--- src/rtl/frame_parser.sv ---
`default_nettype none
// ============================================================================
//  Module      : frame_parser
//  Description : Byte-stream frame parser. Hunts for a two-byte sync pattern
//                (SYNC0, SYNC1), then delimits the type byte, an optional
//                two-byte big-endian length, the payload and the FCS. Each
//                forwarded byte is registered with valid/start/end/error
//                markers. Frames with an illegal length are aborted on the
//                second length byte. Frames that end without error are
//                counted in frame_cnt.
//  Ports       : clk        - system clock, rising edge
//                rst_n      - asynchronous active-low reset
//                din        - input byte
//                din_vld    - din qualifier; cycles with din_vld=0 are ignored
//                dout       - forwarded byte (holds its value when idle)
//                dout_vld   - dout carries a frame byte
//                dout_sop   - dout is the type byte
//                dout_eop   - dout is the last byte of the frame
//                dout_err   - with dout_eop: the frame was aborted
//                frame_cnt  - count of frames ended without error (wraps)
//  Revision    : 1.0 - initial release
// ============================================================================
module frame_parser #(
    parameter logic [7:0] SYNC0   = 8'h55,
    parameter logic [7:0] SYNC1   = 8'hD5,
    parameter int         DEF_LEN = 64,
    parameter int         FCS_LEN = 4,
    parameter int         MAX_LEN = 1500,
    parameter int         LEN_W   = 16
) (
    input  logic        clk,
    input  logic        rst_n,
    input  logic [7:0]  din,
    input  logic        din_vld,
    output logic [7:0]  dout,
    output logic        dout_vld,
    output logic        dout_sop,
    output logic        dout_eop,
    output logic        dout_err,
    output logic [15:0] frame_cnt
);

    localparam logic [LEN_W-1:0] C_DEF_LEN  = LEN_W'(DEF_LEN);
    localparam logic [LEN_W-1:0] C_MAX_LEN  = LEN_W'(MAX_LEN);
    localparam logic [LEN_W-1:0] C_FCS_LAST = LEN_W'(FCS_LEN - 1);

    typedef enum logic [2:0] {
        S_HUNT = 3'd0,
        S_TYPE = 3'd1,
        S_LEN  = 3'd2,
        S_DATA = 3'd3,
        S_FCS  = 3'd4
    } state_t;

    state_t             r_state;
    state_t             w_state_nxt;
    logic [7:0]         r_prev;
    logic [7:0]         w_prev_nxt;
    logic [7:0]         r_len_hi;
    logic [7:0]         w_len_hi_nxt;
    logic [LEN_W-1:0]   r_len;
    logic [LEN_W-1:0]   w_len_nxt;
    logic [LEN_W-1:0]   r_cnt;
    logic [LEN_W-1:0]   w_cnt_nxt;
    logic [LEN_W-1:0]   w_len_rx;
    logic               w_fwd;
    logic               w_sop;
    logic               w_eop;
    logic               w_err;
    logic               w_good;

    // Length as it stands once the second length byte arrives; only the low
    // LEN_W bits of the 16-bit field are significant.
    assign w_len_rx = LEN_W'({r_len_hi, din});

    // ------------------------------------------------------------------
    // State register and parser context
    // ------------------------------------------------------------------
    always_ff @(posedge clk or negedge rst_n) begin
        if (!rst_n) begin
            r_state  <= S_HUNT;
            r_prev   <= 8'h00;
            r_len_hi <= 8'h00;
            r_len    <= '0;
            r_cnt    <= '0;
        end else begin
            r_state  <= w_state_nxt;
            r_prev   <= w_prev_nxt;
            r_len_hi <= w_len_hi_nxt;
            r_len    <= w_len_nxt;
            r_cnt    <= w_cnt_nxt;
        end
    end

    // ------------------------------------------------------------------
    // Next-state and marker decode. Nothing moves on din_vld=0 cycles.
    // ------------------------------------------------------------------
    always_comb begin
        w_state_nxt  = r_state;
        w_prev_nxt   = r_prev;
        w_len_hi_nxt = r_len_hi;
        w_len_nxt    = r_len;
        w_cnt_nxt    = r_cnt;
        w_fwd        = 1'b0;
        w_sop        = 1'b0;
        w_eop        = 1'b0;
        w_err        = 1'b0;
        w_good       = 1'b0;

        if (din_vld) begin
            case (r_state)
                S_HUNT: begin
                    w_prev_nxt = din;
                    if (din == SYNC1 && r_prev == SYNC0) begin
                        w_state_nxt = S_TYPE;
                        w_cnt_nxt   = '0;
                    end
                end

                S_TYPE: begin
                    w_fwd     = 1'b1;
                    w_sop     = 1'b1;
                    w_cnt_nxt = '0;
                    if (din == 8'h00) begin
                        w_len_nxt   = C_DEF_LEN;
                        w_state_nxt = S_DATA;
                    end else begin
                        w_state_nxt = S_LEN;
                    end
                end

                S_LEN: begin
                    w_fwd = 1'b1;
                    if (r_cnt == '0) begin
                        w_len_hi_nxt = din;
                        w_cnt_nxt    = r_cnt + 1'b1;
                    end else begin
                        w_cnt_nxt = '0;
                        if (w_len_rx == '0 || w_len_rx > C_MAX_LEN) begin
                            // Abort: close the frame on this byte with err.
                            w_eop       = 1'b1;
                            w_err       = 1'b1;
                            w_state_nxt = S_HUNT;
                            w_prev_nxt  = 8'h00;
                        end else begin
                            w_len_nxt   = w_len_rx;
                            w_state_nxt = S_DATA;
                        end
                    end
                end

                S_DATA: begin
                    w_fwd = 1'b1;
                    // r_len is at least 1 here, so r_len-1 cannot wrap.
                    if (r_cnt == r_len - 1'b1) begin
                        w_cnt_nxt   = '0;
                        w_state_nxt = S_FCS;
                    end else begin
                        w_cnt_nxt = r_cnt + 1'b1;
                    end
                end

                S_FCS: begin
                    w_fwd = 1'b1;
                    if (r_cnt == C_FCS_LAST) begin
                        w_eop       = 1'b1;
                        w_good      = 1'b1;
                        w_cnt_nxt   = '0;
                        w_state_nxt = S_HUNT;
                        // Clearing prev stops a trailing SYNC0 in the FCS
                        // from pairing with a SYNC1 after the frame.
                        w_prev_nxt  = 8'h00;
                    end else begin
                        w_cnt_nxt = r_cnt + 1'b1;
                    end
                end

                default: begin
                    w_state_nxt = S_HUNT;
                    w_prev_nxt  = 8'h00;
                    w_cnt_nxt   = '0;
                end
            endcase
        end
    end

    // ------------------------------------------------------------------
    // Output registers: markers refresh every cycle, dout only on forward.
    // ------------------------------------------------------------------
    always_ff @(posedge clk or negedge rst_n) begin
        if (!rst_n) begin
            dout      <= 8'h00;
            dout_vld  <= 1'b0;
            dout_sop  <= 1'b0;
            dout_eop  <= 1'b0;
            dout_err  <= 1'b0;
            frame_cnt <= 16'h0000;
        end else begin
            dout_vld <= w_fwd;
            dout_sop <= w_sop;
            dout_eop <= w_eop;
            dout_err <= w_err;
            if (w_fwd) begin
                dout <= din;
            end
            if (w_good) begin
                frame_cnt <= frame_cnt + 16'd1;
            end
        end
    end

endmodule
`default_nettype wire

--- config.mk ---
export PLATFORM = asap7
export DESIGN_NAME = frame_parser
export DESIGN_NICKNAME = d
export VERILOG_FILES = /design/src/rtl/frame_parser.sv
export SDC_FILE = /design/constraint.sdc
export NUM_CORES = 1
export LEC_CHECK = 0
export BUFFER_PORTS_ARGS = -buffer_cell BUFx2_ASAP7_75t_R
export CORE_MARGIN = 0.75
export CORE_UTILIZATION = 43
export CORNER = WC
export DETAILED_ROUTE_END_ITERATION = 7
export GPL_TIMING_DRIVEN = 0
export HOLD_SLACK_MARGIN = 15.0
export SLEW_MARGIN = 10
export SYNTH_ARGS = -nofsm -noshare
export SYNTH_HDL_FRONTEND = slang
export SYNTH_SLANG_ARGS = --single-unit
--- constraint.sdc ---
# times in ps, capacitances in fF
create_clock -name clk -period 840 [get_ports clk]
set_input_delay 84 -clock clk [delete_from_list [all_inputs] [get_ports clk]]
set_output_delay 84 -clock clk [all_outputs]
set_load 0.5 [all_outputs]
==> results of run 1 <==
## placed cells by master (no fill, tap or decap), types with 6 or more instances in the layout
cell | netlist | final
BUFx4_ASAP7_75t_R | 0 | 10
BUFx2_ASAP7_75t_R | 17 | 57
OA21x2_ASAP7_75t_R | 21 | 21
OR3x1_ASAP7_75t_R | 29 | 29
NOR2x1_ASAP7_75t_R | 26 | 26
TIEHIx1_ASAP7_75t_R | 1 | 79
NAND2x1_ASAP7_75t_R | 24 | 24
AOI21x1_ASAP7_75t_R | 26 | 26
OR5x1_ASAP7_75t_R | 9 | 9
AND2x2_ASAP7_75t_R | 13 | 13
OR2x2_ASAP7_75t_R | 9 | 9
OR4x1_ASAP7_75t_R | 12 | 12
DFFASRHQNx1_ASAP7_75t_R | 79 | 79
AO21x1_ASAP7_75t_R | 26 | 26
AND5x1_ASAP7_75t_R | 6 | 6
XNOR2x2_ASAP7_75t_R | 22 | 22
INVx1_ASAP7_75t_R | 74 | 74
AND3x1_ASAP7_75t_R | 11 | 11
AO22x1_ASAP7_75t_R | 8 | 8
AND4x1_ASAP7_75t_R | 9 | 9
AOI211x1_ASAP7_75t_R | 6 | 6
## sequential cells by signal (all words and copies together), names as in the netlist, 3 cells and up
register and flops:
frame_cnt 16, r_cnt 16, r_len 16, dout 8, r_len_hi 8, r_prev 8
r_state 3
## repair_timing
action	CTS	global route
setup buffers	0	0
endpoints found under the hold margin	11	0
hold buffers	2	0
## power breakdown
group	internal [mW]	switching (mW)	total, mW	leakage [nW]
Clock	0.0242	0.0304	0.0547	28.1
Combinational	0.0515	0.0610	0.113	575
Sequential	0.0925	0.0140	0.107	180
Total	0.168	0.105	0.274	782
## metal layers
layer  part of all wire  track usage  vias to the layer above
M1                    -            -                     1797
M2                 0.41        0.202                     2671
M3                 0.50        0.173                      212
M4                0.056       0.0161                       36
M5                0.026       0.0292                        0
M6                    0            0                        0
M7                    0            0                        -
## stage by stage
| step | cells | power [mW] | utilization | worst slack (ps) |
|---|---|---|---|---|
| after floorplan | 551 | 0.200 | - | 166 |
| after global placement | 681 | 0.220 | 0.492 | 141 |
| after detailed placement | 683 | 0.222 | 0.496 | 138 |
| after CTS | 701 | 0.276 | 0.508 | 134 |
| after global routing | 701 | 0.287 | 0.508 | 119 |
| final | 701 | 0.274 | 0.508 | 137 |
## kinds of logic after synthesis
family / Yosys count / synth area share
AOI/OAI and AO/OA: 110 / 0.187
xor gates and xnor gates: 27 / 0.0646
buffers and inverters: 96 / 0.0747
DFF: 79 / 0.445
other: 1 / 0.000650
and+or+nand+nor: 160 / 0.228
## how the worst min path moves through the flow
| stage | depth (start not counted) | slack (ps) | to |
|---|---|---|---|
| after floorplan | 0 | 56 | dout[0] |
| after global placement | 1 | 82 | r_prev[2] |
| after detailed placement | 1 | 82 | r_prev[2] |
| after CTS | 3 | 25 | r_prev[2] |
| after global routing | 3 | 21 | r_prev[2] |
| final | 3 | 30 | r_prev[2] |
## synth_stat cells, types with 11 or more instances
master,instances
AO21x1_ASAP7_75t_R,26
AOI21x1_ASAP7_75t_R,26
OA21x2_ASAP7_75t_R,21
DFFASRHQNx1_ASAP7_75t_R,79
OR3x1_ASAP7_75t_R,29
AND3x1_ASAP7_75t_R,11
XNOR2x2_ASAP7_75t_R,22
NAND2x1_ASAP7_75t_R,24
INVx1_ASAP7_75t_R,74
NOR2x1_ASAP7_75t_R,26
AND2x2_ASAP7_75t_R,13
OR4x1_ASAP7_75t_R,12
BUFx2_ASAP7_75t_R,17
## worst max-delay path: stages, from the launching register on
cell and delay, ps:
DFFASRHQNx1_ASAP7_75t_R 125, NAND2x2_ASAP7_75t_R 31, OR5x1_ASAP7_75t_R 74, OR5x2_ASAP7_75t_R 97, OR4x2_ASAP7_75t_R 83, OR5x1_ASAP7_75t_R 84, OR5x2_ASAP7_75t_R 102, OR3x1_ASAP7_75t_R 56
XNOR2x1_ASAP7_75t_R 20
## final cells by class
type / count / area [µm²] / share of cell area
clock buffer: 12 / 1.34 / 0.0170
sequential: 79 / 29.9 / 0.381
tap: 92 / 2.68 / 0.0341
tie: 79 / 3.46 / 0.0439
inverter: 74 / 3.24 / 0.0411
clock inverter: 4 / 0.350 / 0.00445
timing repair buffer: 42 / 3.59 / 0.0456
multi-input combinational: 297 / 32.3 / 0.410
buffer: 22 / 1.79 / 0.0228
==> flow_metrics.env, run 1 <==
export IMPL_status="completed"
export IMPL_hp_class="primary input to flip-flop"
export IMPL_clk_pin_slew_ps=37
export IMPL_start_util=0.434
export IMPL_drt_pass1_iter_count=4
export IMPL_critPathMaxFanout=5
export IMPL_timing_final_setup_violations=0
export IMPL_syn_avg_cell_area_um2=0.142
export IMPL_ys_ff_latch=79
export IMPL_finish_instance_area_um2=78.7
export IMPL_warnings_from_yosys=1
export IMPL_die_width_um=14.0
export IMPL_post_route_drc_count=0
export IMPL_timing_final_crit_share=0.837
export IMPL_timing_max_cap_violations=0
export IMPL_place_port_buffers=38
export IMPL_number_of_cts_inserted_buffers=9
export IMPL_timing_final_crit_period_ps=703
export IMPL_synthFlopType="DFFASRHQNx1_ASAP7_75t_R"
export IMPL_m4_wirelength_um=73
export IMPL_postRouteWirelength_um=1300
export IMPL_ctsLongestPathBuffers=2
export IMPL_pin_count_of_the_biggest_net_entering_global_routing=36
export IMPL_h_tree_levels=3
export IMPL_length_in_cells_of_the_worst_reg_to_reg_path=8
export IMPL_power_leakage_nw=782
export IMPL_boundaryPins=39
export IMPL_timing_hold_violations_final=0
export IMPL_vias=4716
export IMPL_synth_top_cell_area_share=0.445
export IMPL_dieArea_um2=196
export IMPL_finalClockSkew_ps=7.06
export IMPL_ant_nets=0
export IMPL_routedLengthm2_um=537
export IMPL_clock_root_buffer="BUFx4_ASAP7_75t_R"
export IMPL_detailroute_wirelength_m3_um=650
export IMPL_row_count=46
export IMPL_fmax_achieved_ghz=1.42
export IMPL_timing_setup_critical_path_class="flip-flop to flip-flop"
export IMPL_synthArstFlopShare=1.00
export IMPL_syn_inst=473
export IMPL_timing_hold_worst_start="din[2]"
export IMPL_cts_sink_count=79
export IMPL_worst_setup_path_start_kind="flip-flop"
export IMPL_synth_yosys_seq_area_share=0.445
export IMPL_r2r_start="r_state[0]"
export IMPL_number_of_global_route_vias_before_repair=4345
export IMPL_netlist_top_cells_area="DFFASRHQNx1_ASAP7_75t_R 44%, XNOR2x2_ASAP7_75t_R 5.2%, INVx1_ASAP7_75t_R 4.8%"
export IMPL_fin_hold_ws_ps=29.7
export IMPL_synthesis_area_um2=67.3
export IMPL_slew_headroom=0.645
export IMPL_detailed_place_hpwl_um=969
export IMPL_global_route_overflow_total=0
export IMPL_netlist_top_cell_by_area="DFFASRHQNx1_ASAP7_75t_R"
export IMPL_clock_latency_at_the_later_pin_of_the_worst_skew_pair_ps=94
export IMPL_setup_total_negative_slack_ps=0
export IMPL_place_gp_congestion=0.564
export IMPL_detail_route_wl_per_cell_um=1.85
export IMPL_worst_setup_path_startpoint="r_state[0]"
export IMPL_required_time_of_the_critical_path_ps=905
export IMPL_n_antenna_cell=0
export IMPL_rsz0062_at_grt="no"
export IMPL_drt_iter0_markers=129
export IMPL_cts_tree="done"
export IMPL_worst_setup_path_endpoint="frame_cnt[15]"
export IMPL_post_dp_area_um2=76.8
export IMPL_synth_lib_cells_used_distinct=37
export IMPL_peakVddDrop_mv=0.935
export IMPL_cts_resized=0
export IMPL_viasPerCell=6.73
export IMPL_nFillCells=818
export IMPL_num_nets_final=615
export IMPL_gr_usage_all_layers=0.0859
export IMPL_worst_ep_arrival_time_ps=768
export IMPL_final_layout_size_suffix_gt1_frac=0.271
export IMPL_core_area_um2=155
export IMPL_p_per_area_nw_per_um2=3490
export IMPL_maxSlewViolCount=0
export IMPL_worst_pin_slew_ps=114
export IMPL_areaGrowthSynthToFinish_pct=16.9
export IMPL_floorplan_die_height_um=14.0
export IMPL_crit_path_end_kind="flip-flop"
export IMPL_grt_first_pass_wirelength_um=2140
export IMPL_r2r_slack_ps=137
export IMPL_timing_rr_end="frame_cnt[15]"
Note: power is estimated with default switching activity, not from simulation.
==> inputs of run 2 (changes only) <==
==> constraint.sdc (replaced) <==
# times in ps, capacitances in fF
create_clock -name clk -period 686 [get_ports clk]
set_input_delay 68.6 -clock clk [delete_from_list [all_inputs] [get_ports clk]]
set_output_delay 68.6 -clock clk [all_outputs]
set_load 0.5 [all_outputs]
==> run 2 against run 1 <==
Compared with the run above:
- flip-flop and latch count unchanged
- routed wire length increased by 2.8%
- via count increased by 2.4%
- first-iteration DRC count decreased by 22%
- global-route usage increased by 0.12 points
- clock skew increased by 0.18 ps
- non-clock buffer count increased by 29
- core utilization increased by 1.6 points
- critical endpoint unchanged
==> flow_metrics.env, run 2 (synthesis results as in run 1) <==
export IMPL_core_area_um2=155
export IMPL_place_port_buffers=38
export IMPL_n_antenna_cell=0
export IMPL_status="completed"
export IMPL_grt_first_pass_wirelength_um=2160
export IMPL_cts_sink_count=79
export IMPL_finalClockSkew_ps=7.24
export IMPL_critPathMaxFanout=5
export IMPL_drt_pass1_iter_count=2
export IMPL_viasPerCell=6.62
export IMPL_vias=4829
export IMPL_timing_max_cap_violations=0
export IMPL_clk_pin_slew_ps=38
export IMPL_clock_latency_at_the_later_pin_of_the_worst_skew_pair_ps=94
export IMPL_dieArea_um2=196
export IMPL_areaGrowthSynthToFinish_pct=20.6
export IMPL_dp_worst_setup_slack_ps=-15.8
export IMPL_timing_final_setup_violations=0
export IMPL_crit_chain="BUFx6f -> AND4x2 -> NAND2x2 -> OR5x2 -> OR4x2 -> OR5x1 -> OR5x2 -> OR3x1 -> XNOR2x1"
export IMPL_critPathMaxStageDelay_ps=98
export IMPL_timing_critical_path_slowest_stage_cell="OR5x2_ASAP7_75t_R"
export IMPL_post_dp_area_um2=76.8
export IMPL_worst_setup_path_startpoint="r_cnt[14]"
export IMPL_h_tree_levels=3
export IMPL_hp_class="primary input to flip-flop"
export IMPL_detail_route_wl_per_cell_um=1.82
export IMPL_detailed_place_hpwl_um=969
export IMPL_finish_instance_area_um2=81.2
export IMPL_row_count=46
export IMPL_required_time_of_the_critical_path_ps=751
export IMPL_timing_rr_end="frame_cnt[15]"
export IMPL_drt_iter0_markers=101
export IMPL_peakVddDrop_mv=1.15
export IMPL_place_gp_congestion=0.564
export IMPL_start_util=0.434
export IMPL_die_width_um=14.0
export IMPL_layout_common_cells="82 x BUFx2_ASAP7_75t_R, 79 x DFFASRHQNx1_ASAP7_75t_R, 79 x TIEHIx1_ASAP7_75t_R"
export IMPL_final_layout_size_suffix_gt1_frac=0.307
export IMPL_largestRegisters="frame_cnt (16), r_cnt (16), r_len (16)"
export IMPL_r2r_start="r_cnt[14]"
export IMPL_worst_setup_path_endpoint="frame_cnt[15]"
export IMPL_power_leakage_nw=830
export IMPL_pin_count_of_the_biggest_net_entering_global_routing=36
export IMPL_timing_hold_violations_final=0
export IMPL_fmax_achieved_ghz=1.49
export IMPL_global_route_overflow_total=0
export IMPL_layout_commonest_cell="BUFx2_ASAP7_75t_R"
export IMPL_slew_headroom=0.641
export IMPL_final_util=0.524
export IMPL_path_common_cell="OR5x2_ASAP7_75t_R"
export IMPL_num_nets_final=644
export IMPL_maxSlewViolCount=0
export IMPL_boundaryPins=39
export IMPL_timing_final_ws_setup_ps=13.3
export IMPL_cts_tree="done"
export IMPL_postRouteWirelength_um=1330
export IMPL_ctsLongestPathBuffers=2
export IMPL_number_of_global_route_vias_before_repair=4376
export IMPL_floorplan_die_height_um=14.0
export IMPL_crit_path_end_kind="flip-flop"
export IMPL_worst_ep_arrival_time_ps=737
export IMPL_clock_root_buffer="BUFx4_ASAP7_75t_R"
export IMPL_p_per_area_nw_per_um2=4230
export IMPL_length_in_cells_of_the_worst_reg_to_reg_path=9
export IMPL_timing_final_crit_period_ps=673
export IMPL_number_of_cts_inserted_buffers=9
export IMPL_timing_setup_critical_path_class="flip-flop to flip-flop"
export IMPL_ant_nets=0
export IMPL_worst_setup_path_start_kind="flip-flop"
export IMPL_timing_final_crit_share=0.981
export IMPL_worst_pin_slew_ps=115
export IMPL_post_route_drc_count=0
export IMPL_r2r_slack_ps=13
export IMPL_gr_usage_all_layers=0.0870
-- run 2: cell types whose count changed in the layout (fill, tap and decap cells not counted) --
cell,delta
BUFx3_ASAP7_75t_R,+3
AND4x1_ASAP7_75t_R,-1
BUFx2_ASAP7_75t_R,+25
AND5x2_ASAP7_75t_R,+1
BUFx4f_ASAP7_75t_R,-2
AND4x2_ASAP7_75t_R,+1
BUFx6f_ASAP7_75t_R,+3
AND5x1_ASAP7_75t_R,-1
-- run 2: through the flow --
stage | total power, mW | TNS, ps | instances | hold slack (ps)
after global routing | 0.359 | -0.425 | 730 | 15.6
after CTS | 0.340 | -9.26 | 709 | 15.4
final | 0.344 | 0 | 730 | 21.4
after floorplan | 0.244 | 0 | 551 | 40.4
after global placement | 0.269 | -29.2 | 681 | 82.0
after detailed placement | 0.271 | -40.8 | 683 | 82.4
-- run 2: critical path: cells and delay by family, from the launching register on --
kind	cells	cell delay (ps)
AND/OR/NAND/NOR	7	493
flip-flops	1	94
buffers and inverters	1	34
XOR/XNOR	1	20
-- run 2: worst min-delay path by stage --
| stage | start | end | cells past startpoint |
|---|---|---|---|
| 2_1_floorplan | rst_n | dout[0] | 0 |
| 3_3_place_gp | r_prev[2] | r_prev[2] | 1 |
| 3_5_place_dp | r_prev[2] | r_prev[2] | 1 |
| 4_1_cts | din[0] | r_prev[0] | 3 |
| 5_1_grt | din[3] | dout[3] | 2 |
| 6_report | din[3] | r_prev[3] | 3 |
-- run 2: layout make-up --
cell class / instances / area (µm²)
plain buffers: 22 / 1.95
clock buffers: 12 / 1.34
clock inverters: 4 / 0.350
fillers: 818 / 73.8
inverters: 74 / 3.24
multi-input cells: 297 / 32.5
flip-flops and latches: 79 / 29.9
well taps: 92 / 2.68
tie cells: 79 / 3.46
repair buffers: 71 / 5.72
-- run 2: repair_timing --
| item | in CTS | in global routing |
|---|---|---|
| gates resized for setup | 2 | 6 |
| endpoints found under the setup margin | 13 | 5 |
| hold buffers | 5 | 3 |
| endpoints found under the hold margin | 20 | 4 |
| setup buffers | 5 | 18 |
| pin swaps | 0 | 3 |
-- run 2: report_power, final --
group / total (mW) / leakage [nW] / switching, mW / internal (mW)
registers: 0.128 / 180 / 0.0149 / 0.113
logic: 0.148 / 623 / 0.0789 / 0.0688
clock network: 0.0670 / 28.1 / 0.0374 / 0.0296
total: 0.344 / 830 / 0.131 / 0.212
-- run 2: per-layer routing --
layer  up-vias  GRT usage  part of all wire  wire (µm)
M4          33     0.0165             0.056         75
M6           0          0                 0          0
M2        2729      0.205              0.41        550
M5           0     0.0292             0.026         35
M7           -          0                 0          0
M3         212      0.175              0.50        670
M1        1855          -                 -          -
==> inputs of run 3 (changes only) <==
==> constraint.sdc (replaced) <==
# times in ps, capacitances in fF
create_clock -name clk -period 690 [get_ports clk]
set_input_delay 69 -clock clk [delete_from_list [all_inputs] [get_ports clk]]
set_output_delay 69 -clock clk [all_outputs]
set_load 0.5 [all_outputs]
==> run 3 against run 2 <==
Compared with the run above:
- sequential power hardly changed
- non-clock buffer count is 12 lower
- clock skew is 0.25 ps lower
- critical path type unchanged
- critical endpoint unchanged
==> flow_metrics.env, run 3 (synthesis results as in run 1) <==
export IMPL_n_antenna_cell=0
export IMPL_maxSlewViolCount=0
export IMPL_status="completed"
export IMPL_clk_pin_slew_ps=37
export IMPL_postRouteWirelength_um=1320
export IMPL_power_leakage_nw=811
export IMPL_num_nets_final=632
export IMPL_row_count=46
export IMPL_global_route_overflow_total=0
export IMPL_core_area_um2=155
export IMPL_final_layout_size_suffix_gt1_frac=0.294
export IMPL_ctsLongestPathBuffers=2
export IMPL_pin_count_of_the_biggest_net_entering_global_routing=36
export IMPL_grt_first_pass_wirelength_um=2160
export IMPL_dieArea_um2=196
export IMPL_timing_final_crit_share=0.982
export IMPL_cts_tree="done"
export IMPL_critPathMaxStageDelay_ps=116
export IMPL_crit_path_end_kind="flip-flop"
export IMPL_path_common_cell="OR5x2_ASAP7_75t_R"
export IMPL_floorplan_die_height_um=14.0
export IMPL_finalClockSkew_ps=6.99
export IMPL_hp_class="primary input to flip-flop"
export IMPL_fin_hold_ws_ps=21.1
export IMPL_cts_sink_count=79
export IMPL_timing_final_crit_period_ps=678
export IMPL_rsz0062_at_grt="yes"
export IMPL_die_width_um=14.0
export IMPL_finish_instance_area_um2=80.2
export IMPL_start_util=0.434
export IMPL_ant_nets=0
export IMPL_drt_iter0_markers=116
export IMPL_worst_ep_arrival_time_ps=742
export IMPL_fmax_achieved_ghz=1.48
export IMPL_worst_pin_slew_ps=114
export IMPL_timing_hold_violations_final=0
export IMPL_timing_max_cap_violations=0
export IMPL_detailed_place_hpwl_um=969
export IMPL_crit_chain="AND4x2 -> NAND2x1 -> OR5x2 -> OR4x2 -> OR5x1 -> OR5x2 -> OR3x1 -> XNOR2x1"
export IMPL_viasPerCell=6.67
export IMPL_critPathMaxFanout=5
export IMPL_peakVddDrop_mv=1.14
export IMPL_number_of_global_route_vias_before_repair=4376
export IMPL_timing_setup_critical_path_class="flip-flop to flip-flop"
export IMPL_h_tree_levels=3
export IMPL_timing_critical_path_slowest_stage_cell="DFFASRHQNx1_ASAP7_75t_R"
export IMPL_place_port_buffers=38
export IMPL_drt_pass1_iter_count=3
export IMPL_required_time_of_the_critical_path_ps=754
export IMPL_clock_latency_at_the_later_pin_of_the_worst_skew_pair_ps=93
export IMPL_gr_usage_all_layers=0.0870
export IMPL_boundaryPins=39
export IMPL_finalPower_uw=338
export IMPL_largestRegisters="frame_cnt (16), r_cnt (16), r_len (16)"
export IMPL_vias=4791
export IMPL_worst_setup_path_start_kind="flip-flop"
export IMPL_timing_final_setup_violations=0
export IMPL_nFillCells=813
export IMPL_number_of_cts_inserted_buffers=9
export IMPL_layout_common_cells="79 x DFFASRHQNx1_ASAP7_75t_R, 79 x TIEHIx1_ASAP7_75t_R, 74 x INVx1_ASAP7_75t_R"
export IMPL_place_gp_congestion=0.564
export IMPL_clock_root_buffer="BUFx4_ASAP7_75t_R"
export IMPL_post_route_drc_count=0
export IMPL_post_dp_area_um2=76.8
export IMPL_detail_route_wl_per_cell_um=1.84
export IMPL_slew_headroom=0.644
export IMPL_areaGrowthSynthToFinish_pct=19.2
export IMPL_p_per_area_nw_per_um2=4220
-- run 3: power breakdown --
group / internal, mW / switching, mW
combinational: 0.0658 / 0.0773
sequential: 0.113 / 0.0151
clock: 0.0295 / 0.0371
total: 0.208 / 0.129
-- run 3: critical path, delay by kind of cell, from the launching register on --
family,cells,cell delay [ps]
and+or+nand+nor,7,512
DFF,1,116
xor gates and xnor gates,1,20
-- run 3: timing repair --
action / CTS / global route
gates resized for setup: 2 / 4
pin swaps: 0 / 4
setup endpoints to repair: 7 / 3
setup buffers: 5 / 7
endpoints found under the hold margin: 18 / 2
hold buffers: 5 / 2
-- run 3: per-stage QoR --
stage,setup TNS [ps],utilization,setup WS [ps],cells
2_1_floorplan,0,-,15.5,551
3_3_place_gp,-13.8,0.492,-7.57,681
3_5_place_dp,-20.1,0.496,-11.8,683
4_1_cts,-5.26,0.513,-5.26,709
5_1_grt,-1.49,0.518,-1.49,718
6_report,0,0.518,12.1,718
-- run 3: per-layer routing --
layer	wire length [µm]	global-route usage	part of all wire
M3	665	0.175	0.50
M5	35	0.0292	0.027
M2	546	0.205	0.41
M4	72	0.0165	0.055
M6	0	0	0
M7	0	0	0
-- run 3: path summary, 6_finish.rpt --
| path | endpoint | depth (start not counted) | from | slack [ps] |
|---|---|---|---|---|
| setup / recovery | frame_cnt[15] | 8 | r_cnt[3] | 12 |
| hold / removal | r_prev[1] | 3 | din[1] | 21 |
| hold reg to reg | r_prev[2] | 1 | r_prev[2] | 82 |
| min in group asynchronous | r_cnt[14] | 3 | rst_n | 26 |
| max in group asynchronous | r_cnt[7] | 3 | rst_n | 615 |
| setup reg to reg | frame_cnt[15] | 8 | r_cnt[3] | 12 |
-- run 3: final cells by class --
| type | instances | area (µm²) | area share |
|---|---|---|---|
| Multi-Input combinational cell | 297 | 32.5 | 0.405 |
| Clock buffer | 12 | 1.34 | 0.0167 |
| Tie cell | 79 | 3.46 | 0.0431 |
| Tap cell | 92 | 2.68 | 0.0334 |
| Clock inverter | 4 | 0.350 | 0.00436 |
| Sequential cell | 79 | 29.9 | 0.373 |
| Inverter | 74 | 3.24 | 0.0404 |
| Buffer | 22 | 1.88 | 0.0235 |
| Timing Repair Buffer | 59 | 4.84 | 0.0604 |
